## src/rtl/serial_adder_ctrl.sv

```systemverilog
// Bit-serial adder controller: one full-adder cell (two Half_Adder
// instances plus an OR) time-shared over WIDTH cycles per addition.
//
// Ports:
//   clk    - rising-edge clock
//   rst_n  - asynchronous active-low reset
//   start  - request an addition (accepted in IDLE or DONE)
//   a, b   - operands, captured on the accepting edge
//   sum    - registered result of the last completed addition
//   cout   - registered carry-out of the last completed addition
//   busy   - high while bits are being processed
//   done   - one-cycle pulse after sum/cout update
module serial_adder_ctrl #(
    parameter int WIDTH = 8,
    parameter int CNT_W = $clog2(WIDTH + 1)
) (
    input  logic             clk,
    input  logic             rst_n,
    input  logic             start,
    input  logic [WIDTH-1:0] a,
    input  logic [WIDTH-1:0] b,
    output logic [WIDTH-1:0] sum,
    output logic             cout,
    output logic             busy,
    output logic             done
);

    typedef enum logic [1:0] {
        IDLE = 2'd0,
        RUN  = 2'd1,
        DONE = 2'd2
    } state_t;

    state_t state;
    state_t state_nxt;

    logic [WIDTH-1:0] a_sh;
    logic [WIDTH-1:0] b_sh;
    // Holds the WIDTH-1 most recent sum bits; the final bit
    // joins them directly on the completion edge.
    logic [WIDTH-2:0] r_sh;
    logic [WIDTH-1:0] r_nxt;
    logic             carry;
    logic [CNT_W-1:0] cnt;

    logic ha1_s;
    logic ha1_c;
    logic ha2_s;
    logic ha2_c;
    logic s_bit;
    logic c_bit;

    logic last_bit;
    logic accept;
    logic step;
    logic finish;

    Half_Adder u_ha1 (
        .a (a_sh[0]),
        .b (b_sh[0]),
        .s (ha1_s),
        .c (ha1_c)
    );

    Half_Adder u_ha2 (
        .a (ha1_s),
        .b (carry),
        .s (ha2_s),
        .c (ha2_c)
    );

    assign s_bit = ha2_s;
    assign c_bit = ha1_c | ha2_c;

    assign r_nxt    = {s_bit, r_sh};
    assign last_bit = (cnt == CNT_W'(WIDTH - 1));

    // State register
    always_ff @(posedge clk or negedge rst_n) begin
        if (!rst_n) begin
            state <= IDLE;
        end else begin
            state <= state_nxt;
        end
    end

    // Next-state logic
    always_comb begin
        state_nxt = state;
        unique case (state)
            IDLE:    state_nxt = start ? RUN : IDLE;
            RUN:     state_nxt = last_bit ? DONE : RUN;
            DONE:    state_nxt = start ? RUN : IDLE;
            default: state_nxt = IDLE;
        endcase
    end

    // Control strobes
    always_comb begin
        accept = 1'b0;
        step   = 1'b0;
        finish = 1'b0;
        unique case (state)
            IDLE:    accept = start;
            DONE:    accept = start;
            RUN: begin
                step   = 1'b1;
                finish = last_bit;
            end
            default: accept = 1'b0;
        endcase
    end

    // Datapath and registered outputs
    always_ff @(posedge clk or negedge rst_n) begin
        if (!rst_n) begin
            a_sh  <= '0;
            b_sh  <= '0;
            r_sh  <= '0;
            carry <= 1'b0;
            cnt   <= '0;
            sum   <= '0;
            cout  <= 1'b0;
            busy  <= 1'b0;
            done  <= 1'b0;
        end else begin
            done <= 1'b0;
            if (accept) begin
                a_sh  <= a;
                b_sh  <= b;
                r_sh  <= '0;
                carry <= 1'b0;
                cnt   <= '0;
                busy  <= 1'b1;
            end else if (step) begin
                a_sh  <= a_sh >> 1;
                b_sh  <= b_sh >> 1;
                r_sh  <= r_nxt[WIDTH-1:1];
                carry <= c_bit;
                cnt   <= cnt + CNT_W'(1);
                if (finish) begin
                    sum  <= r_nxt;
                    cout <= c_bit;
                    busy <= 1'b0;
                    done <= 1'b1;
                end
            end
        end
    end

endmodule

// Half adder cell used by the serial datapath.
module Half_Adder (
    input  logic a,
    input  logic b,
    output logic s,
    output logic c
);

    assign s = a ^ b;
    assign c = a & b;

endmodule

```

## config.mk

```make
export PLATFORM = ihp-sg13g2
export DESIGN_NAME = serial_adder_ctrl
export DESIGN_NICKNAME = d
export VERILOG_FILES = /design/src/rtl/serial_adder_ctrl.sv
export SDC_FILE = /design/constraint.sdc
export NUM_CORES = 1
export LEC_CHECK = 0
export BUFFER_PORTS_ARGS = -buffer_cell sg13g2_buf_2
export CAP_MARGIN = 20
export CORE_MARGIN = 20
export CORE_UTILIZATION = 40
export DETAILED_ROUTE_END_ITERATION = 12
export GPL_ROUTABILITY_DRIVEN = 0
export PLACE_DENSITY = 0.67
export SLEW_MARGIN = 20
export SYNTH_ARGS = -nofsm -noshare
export SYNTH_HDL_FRONTEND = slang
export SYNTH_SLANG_ARGS = --single-unit
export TNS_END_PERCENT = 30
```

## constraint.sdc

```tcl
create_clock -name clk -period 0.82 [get_ports clk]
set_input_delay 0.041 -clock clk [delete_from_list [all_inputs] [get_ports clk]]
set_output_delay 0.041 -clock clk [all_outputs]
set_load 0.02 [all_outputs]
```

==> out/qor.csv, run 1 <==
metric;value;unit
status;finished with violations;
violations;negative setup slack;
ios;30;
required;930;ps
multi_input_area;1094;um^2
p_per_area;1761;nW/um^2
grt_pass1_wl;8.438;mm
rsz0062_at_grt;true;
tap_cells;0;
irDropWorstVdd;16.69;mV
regArea;1965;um^2
cts_root_buf;buf_4;
drtAntennaViolNets;0;
start_util;42.95;%
num_vias;1252;
drt-wirelength-per-cell;24.83;um
grt_overflow;0;
grt_pass1_vias;1368;
antennaDiodeCount;0;
seqPwrFrac;56.3;%
cts_tree;done;
drc;0;
ys_types;24;
syn_to_final_growth;30.38;%
die_x;129.0;um
max_freq;1113;MHz
fin_tns_setup;-1078;ps
cts_sinks;40;
fin_cells;222;
ys_seq_elements;40;
hpwl;4.027;mm
cap_viol_max_count;0;
hold_ws;28.79;ps
synth_flop_cell;dfrbpq_1;
dr_wl_metal4;136;um
drv_fanout;0;
hold_viol;0;
hold_path_class;input port to flop;
crit_arrival;1010;ps
dr.pass1.iters;4;
cp_top_family;multiplexers;
ys_warn_count;1;
slew_headroom;93.11;%
synthCells;138;
setup_ws;-78.10;ps
die_h;129.0;um
htree_levels;3;
core-area;7385;um^2
min_period;898.1;ps
wl_metal3;2.342;mm
viasPerCell;5.640;
drv_slew;0;
power_frac_comb;30.9;%
p_sw;0.001690;W
switching_share;23.20;%
grt_usage;4.878;%
pwr-share-clk;12.7;%
cp_max_fo;8;
nets;237;
nFillCells;386;
finalWirelength;5.513;mm
finClkSkew;4.051;ps
endpoint_kind;flop;
cp_cell_sequence;nand2b_2 -> buf_1 -> buf_8 -> mux2_1 -> mux2_1;
synth_nets;157;
clkTransAtPathRegs;40;ps
clkLatencyLatePin;230;ps
dieArea;16650;um^2
place_inst;189;
cts_buffer_depth;2;
fin_util;56.00;%
grt_max_degree;9;
cts_buffers;9;
cp_common_cell;mux2_1;
layout-drive-gt1-share;26.58;%
cpPeakStageDelay;190;ps
antenna_found_initial;0;
drtIter0Drc;26;
critPathKind;flop to flop;
crit_slowest_cell;dfrbpq_2;
worst_pin_slew;172.8;ps
wl_metal2;3.034;mm
seq_area_frac_synth;61.79;%
final-setup-viol-count;24;
port_buffers;29;
crit_buf_inv;2;
rows;22;
dp_slack;-71.58;ps
p_int;0.005594;W
timing.final.crit_share;109.5;%
start_kind;flop;
synth_area;3172;um^2
avgSynthCellArea;22.98;um^2
p_leak;234.7;nW
## routing by layer
| layer | global-route usage, % | share of wire (%) | vias up |
|---|---|---|---|
| Metal5 | 0 | 0 | - |
| Metal4 | 0.1433 | 2.5 | 0 |
| Metal3 | 7.578 | 42 | 22 |
| Metal2 | 12.38 | 55 | 556 |
| Metal1 | - | - | 674 |
## path summary, 6_finish.rpt
| check | end | cells past startpoint | slack, ps | startpoint |
|---|---|---|---|---|
| hold / removal | b_sh[0]$_DFFE_PN0P_ | 3 | 30 | b[0] |
| max in group asynchronous | sum[2]$_DFFE_PN0P_ | 3 | 490 | rst_n |
| setup reg to reg | b_sh[2]$_DFFE_PN0P_ | 5 | -80 | done$_DFF_PN0_ |
| setup / recovery | b_sh[2]$_DFFE_PN0P_ | 5 | -80 | done$_DFF_PN0_ |
| hold reg to reg | b_sh[7]$_DFFE_PN0P_ | 2 | 310 | b_sh[7]$_DFFE_PN0P_ |
| min in group asynchronous | b_sh[4]$_DFFE_PN0P_ | 1 | 60 | rst_n |
## registers in the layout (all words and copies together) (netlist names)
name,cells
sum,8
r_sh,7
carry,1
cnt,4
state,1
cout,1
b_sh,8
busy,1
done,1
a_sh,8
## power by group through the flow
stage,combinational (W),sequential (W),clock [W]
final,0.00225,0.00410,0.000926
after global routing,0.00244,0.00416,0.00104
after detailed placement,0.00205,0.00414,0
after global placement,0.00202,0.00412,0
after CTS,0.00218,0.00411,0.000957
after floorplan,0.00132,0.00419,0
## worst register-to-register path, stage by stage (launching register included)
cell and delay, ps:
dfrbpq_2 190, nand2b_2 100, buf_1 110, buf_8 100, mux2_1 170, mux2_1 120
## layout make-up
type | count | area share [%]
sequential | 40 | 47.52
timing repair buffer | 76 | 20.32
multi-input combinational | 82 | 26.46
inverter | 9 | 1.492
clock buffer | 15 | 4.212
## repair_timing
item / in CTS / in global routing
hold endpoints to repair: 12 / 2
setup endpoints to repair: 37 / 37
setup buffers: 2 / 2
cloned: 0 / 0
pin swaps: 0 / 1
resized for setup: 6 / 5
hold buffers: 12 / 2
## cell usage after synthesis, drive strengths merged, types with 2 or more instances
cell type   n  share of area (%)
a21o        3                1.2
o21ai      15                4.3
nand3       4                1.1
dfrbpq     40                 62
inv         9                1.7
a22oi       2               0.68
or3         2               0.80
nor2        2               0.46
nor2b       2               0.57
mux2       33                 19
a21oi       2               0.57
xnor2       3                1.4
nand2b      2               0.74
buf         7                2.3
nand2       8                1.9
## cells by family (layout without fill, tap and decap cells)
family / after synthesis / after routing / synth area share (%)
AND/OR/NAND/NOR: 23 / 23 / 6.751
multiplexers: 33 / 33 / 18.88
flip-flops: 40 / 40 / 61.79
AO/OA/AOI/OAI: 22 / 22 / 6.748
buffers and inverters: 16 / 100 / 4.005
XOR/XNOR: 4 / 4 / 1.831
## layout by cell type, fill, tap and decap left out, types with 3 or more instances in the layout
cell type      count
dfrbpq_1          37
mux2_1            33
buf_2             33
buf_1             26
o21ai_1           15
buf_4             14
dlygate4sd3_1     14
inv_1              8
nand2_1            7
nand3_1            4
buf_8              4
a21o_1             3
xnor2_1            3
dfrbpq_2           3
## per-stage QoR
stage / power [W] / area [um^2]
after floorplan: 0.005518 / 3197
after detailed placement: 0.006189 / 3642
after global routing: 0.007633 / 4135
after CTS: 0.007239 / 4057
after global placement: 0.006135 / 3642
final: 0.007284 / 4135
No activity file was read; power rests on OpenSTA's default activity.
==> inputs of run 2 (changes only) <==
Settings changed: CORE_UTILIZATION 40 to 45, PLACE_DENSITY 0.67 to 0.73.
==> run 2 against run 1 <==
  * The run still ends with negative setup slack unresolved
  * Clock-buffer cell count unchanged
  * Critical endpoint is now sum[0]$_DFFE_PN0P_
  * Critical path type unchanged
  * Sequential share of layout area increased by 0.29 points
  * Utilization increased by 6.0 points
  * Routed wire length decreased by 1.5%
  * Via count decreased by 1.4%
  * First-iteration DRC count increased by 92%
  * Clock power decreased by 1%
  * Sequential power about the same
  * Highest routed layer unchanged
  * Critical path depth unchanged
==> out/qor.csv, run 2 (synthesis gave the netlist of run 1 again) <==
metric;value;unit
status;finished with violations;
violations;negative setup slack;
cts_buffers;9;
grt_overflow;0;
clkTransAtPathRegs;40;ps
worstHoldStart;a[2];
nets;235;
worst_pin_slew;169.0;ps
cpPeakStageDelay;190;ps
num_vias;1235;
crit_slowest_cell;dfrbpq_2;
drtIter0Drc;50;
critPathKind;flop to flop;
p_leak;192.4;nW
layout-drive-gt1-share;28.64;%
regToRegSetupSlack;-60;ps
start_util;47.84;%
core-area;6630;um^2
finClkSkew;4.877;ps
grt_pass1_vias;1333;
antenna_found_initial;0;
tap_cells;0;
setup_ws;-63.34;ps
cts_root_buf;buf_4;
grt_max_degree;9;
viasPerCell;5.614;
mostFrequentLayoutCell;dfrbpq_1;
hold_viol;0;
p_total;0.007265;W
endpoint_kind;flop;
htree_levels;3;
rr_worst_depth;5;
finalWirelength;5.428;mm
clkLatencyLatePin;230;ps
grt_usage;5.062;%
start_kind;flop;
irDropWorstVdd;8.483;mV
drc;0;
mostFrequentLayoutCells;37 x dfrbpq_1, 33 x mux2_1, 33 x buf_2;
timing.final.crit_share;107.7;%
ios;30;
slew_headroom;93.26;%
rsz0062_at_grt;true;
cts_buffer_depth;2;
p_per_area;1768;nW/um^2
final-setup-viol-count;13;
min_period;883.3;ps
cts_tree;done;
fin_tns_setup;-338.8;ps
r2r_end;sum[0]$_DFFE_PN0P_;
hold_path_class;input port to flop;
whs_path_depth;2;
hpwl;4.085;mm
dieArea;15360;um^2
max_freq;1132;MHz
rows;21;
grt_pass1_wl;8.452;mm
cp_max_fo;4;
syn_to_final_growth;29.58;%
dr.pass1.iters;4;
cts_sinks;40;
drv_fanout;0;
top_regs;a_sh: 8 flops, b_sh: 8 flops, sum: 8 flops;
cp_cell_sequence;nand2b_2 -> or3_1 -> buf_4 -> inv_8 -> mux2_1;
required;930;ps
die_x;124.0;um
drtAntennaViolNets;0;
dp_slack;-76.14;ps
cap_viol_max_count;0;
whs_endpoint;a_sh[2]$_DFFE_PN0P_;
crit_arrival;990;ps
antennaDiodeCount;0;
die_h;124.0;um
r2r-start;done$_DFF_PN0_;
drv_slew;0;
port_buffers;29;
drt-wirelength-per-cell;24.67;um
run 2: final cells by class:
type / count / area (um^2)
clock buffer: 15 / 174.2
fill: 310 / 2520
inverter: 9 / 61.69
multi-input combinational: 82 / 1098
sequential: 40 / 1965
timing repair buffer: 74 / 811.0
run 2: through the flow:
stage	hold slack, ps	std cells	cell area [um^2]	utilization [%]
3_5_place_dp	215.1	188	3645	54.98
4_1_cts	0.06159	214	3990	60.18
5_1_grt	10.75	220	4110	61.99
3_3_place_gp	211.0	188	3645	54.98
6_report	21.58	220	4110	61.99
2_1_floorplan	136.6	138	3197	-
run 2: worst max-delay path: cells and delay by family (launching register included):
| kind | cells | cell delay, ps |
|---|---|---|
| buffers and inverters | 2 | 130 |
| multiplexers | 1 | 150 |
| AND/OR/NAND/NOR | 2 | 300 |
| flip-flops | 1 | 190 |
run 2: report_power, final:
| part | switching [W] | internal [W] |
|---|---|---|
| clock network | 0.000429 | 0.000484 |
| logic | 0.000965 | 0.00128 |
| registers | 0.000287 | 0.00382 |
| total | 0.00168 | 0.00558 |
run 2: worst max path at each step:
stage	start	end	slack, ps	cells after the start
after CTS	done$_DFF_PN0_	sum[0]$_DFFE_PN0P_	-40	5
after global routing	cnt[2]$_DFFE_PN0P_	cout$_DFFE_PN0P_	-110	5
after floorplan	done$_DFF_PN0_	cout$_DFFE_PN0P_	-40	5
after global placement	state[0]$_DFF_PN0_	carry$_DFFE_PN0P_	-40	4
final	done$_DFF_PN0_	sum[0]$_DFFE_PN0P_	-60	5
after detailed placement	state[0]$_DFF_PN0_	b_sh[6]$_DFFE_PN0P_	-80	3
run 2: metal layers:
| layer | routed length, um | track usage (%) | vias to the layer above | share of wire [%] |
|---|---|---|---|---|
| Metal3 | 2204 | 7.539 | 14 | 41 |
| Metal1 | - | - | 667 | - |
| Metal4 | 121 | 0 | 0 | 2.2 |
| Metal5 | 0 | 0 | - | 0 |
| Metal2 | 3102 | 13.46 | 554 | 57 |
run 2: timing repair:
action | CTS | global route
resized for setup | 5 | 9
setup buffers | 3 | 2
endpoints found under the hold margin | 8 | 4
hold buffers | 8 | 4
endpoints found under the setup margin | 36 | 38
pin swaps | 2 | 2
==> inputs of run 3 (changes only) <==
--- a/config.mk
+++ b/config.mk
@@ -10,6 +10,7 @@
 export CORE_MARGIN = 20
-export CORE_UTILIZATION = 45
+export CORE_UTILIZATION = 50
+export CTS_CLUSTER_SIZE = 8
 export DETAILED_ROUTE_END_ITERATION = 12
 export GPL_ROUTABILITY_DRIVEN = 0
-export PLACE_DENSITY = 0.73
+export PLACE_DENSITY = 0.8
 export SLEW_MARGIN = 20
--- a/constraint.sdc
+++ b/constraint.sdc
@@ -3,2 +3,2 @@
 set_output_delay 0.041 -clock clk [all_outputs]
-set_load 0.02 [all_outputs]
+set_load 0.1 [all_outputs]
==> run 3 against run 2 <==
  * The run still ends with negative setup slack unresolved
  * Sequential power increased by 1%
  * Routed wire length up 7.1%
  * Global-route usage is 0.52 points higher
  * Register-to-register slack got worse by 30 ps
  * Clock skew grew 0.98 ps
  * Die area is 6.8% lower
  * Worst setup slack worse by 34 ps
  * Critical path type unchanged
  * Largest power group unchanged
==> out/qor.csv, run 3 (synthesis gave the netlist of run 1 again) <==
metric;value;unit
status;finished with violations;
violations;negative setup slack;
whs_path_depth;2;
setup_ws;-97.14;ps
tap_cells;0;
timing.final.crit_share;111.8;%
grt_pass1_wl;8.517;mm
rr_worst_depth;5;
hold_path_class;input port to flop;
core-area;5988;um^2
htree_levels;3;
grt_pass1_vias;1313;
final-setup-viol-count;21;
p_leak;153.5;nW
cp_max_fo;4;
cts_sinks;40;
multi_input_area;1094;um^2
cts_buffer_depth;2;
hold_viol;0;
antennaDiodeCount;0;
mostFrequentLayoutCells;38 x dfrbpq_1, 35 x buf_2, 33 x mux2_1;
cpPeakStageDelay;190;ps
clkTransAtPathRegs;40;ps
finClkSkew;5.858;ps
finalWirelength;5.815;mm
max_freq;1090;MHz
rsz0062_at_grt;true;
syn_to_final_growth;29.69;%
drtAntennaViolNets;0;
drtIter0Drc;40;
start_kind;flop;
die_x;119.6;um
num_vias;1330;
crit_start;cnt[2]$_DFFE_PN0P_;
regArea;1963;um^2
slew_headroom;91.30;%
viasPerCell;6.018;
worst_pin_slew;218.2;ps
ios;30;
cts_buffers;9;
grt_usage;5.582;%
regToRegSetupSlack;-100;ps
hpwl;4.276;mm
fin_util;68.70;%
p_per_area;1946;nW/um^2
grt_max_degree;9;
nets;235;
crit_arrival;1030;ps
required;930;ps
whs_endpoint;a_sh[6]$_DFFE_PN0P_;
r2r_end;sum[0]$_DFFE_PN0P_;
min_period;917.1;ps
cts_tree;done;
cts_root_buf;buf_4;
critPathKind;flop to flop;
irDropWorstVdd;19.93;mV
grt_overflow;0;
drt-wirelength-per-cell;26.31;um
crit_slowest_cell;dfrbpq_1;
cp_cell_sequence;nand3_1 -> or3_1 -> buf_4 -> inv_8 -> mux2_1;
endpoint_kind;flop;
die_h;119.6;um
top_regs;a_sh: 8 flops, b_sh: 8 flops, sum: 8 flops;
drc;0;
drv_fanout;0;
clkLatencyLatePin;220;ps
port_buffers;29;
worstHoldStart;a[6];
nFillCells;249;
cap_viol_max_count;0;
mostFrequentLayoutCell;dfrbpq_1;
dieArea;14310;um^2
dr.pass1.iters;6;
layout-drive-gt1-share;26.70;%
start_util;52.97;%
r2r-start;cnt[2]$_DFFE_PN0P_;
rows;20;
antenna_found_initial;0;
drv_slew;0;
p_total;0.008003;W
-- run 3: worst max path at each step --
stage,end,cells past startpoint
after floorplan,cout$_DFFE_PN0P_,5
after global placement,carry$_DFFE_PN0P_,4
after detailed placement,carry$_DFFE_PN0P_,5
after CTS,cout$_DFFE_PN0P_,5
after global routing,cout$_DFFE_PN0P_,5
final,sum[0]$_DFFE_PN0P_,5
-- run 3: repair_timing --
item                                    in CTS  in global routing
endpoints found under the setup margin      35                 34
setup buffers                                1                  3
gates resized for setup                      6                  9
pin swaps                                    0                  1
hold buffers                                 2                 11
endpoints found under the hold margin        2                 11
-- run 3: cell type report --
type,instances,area share (%)
timing repair buffer,74,19.76
multi-input combinational,82,26.60
sequential,40,47.73
inverter,9,1.500
clock buffer,16,4.411
-- run 3: critical path: cells and delay by family (launching register included) --
family | cells | cell delay (ps)
buffers and inverters | 2 | 130
and+or+nand+nor | 2 | 330
muxes | 1 | 150
DFF | 1 | 190
-- run 3: power by group --
part,switching [W],total (W),internal (W)
logic,0.00163,0.00292,0.00130
clock network,0.000440,0.000938,0.000498
registers,0.000333,0.00414,0.00381
total,0.00240,0.00800,0.00561
-- run 3: metal layers --
metal	wire length [um]	track usage (%)	vias up
Metal4	191	0	0
Metal1	-	-	673
Metal3	2347	7.945	33
Metal2	3276	15.35	624
Metal5	0	0	-
-- run 3: metrics by stage --
step                worst slack [ps]  hold slack (ps)  setup TNS [ps]  area, um^2  cells
detailed placement            -97.91            206.8           -1755        3611    188
global route                  -138.4            1.179           -2270        4113    221
CTS                           -57.33            1.559          -748.1        3856    207
global placement              -48.08            209.0          -390.9        3611    188
floorplan                     -188.3            136.6           -4613        3190    138
finish                        -97.14            21.39           -1179        4113    221
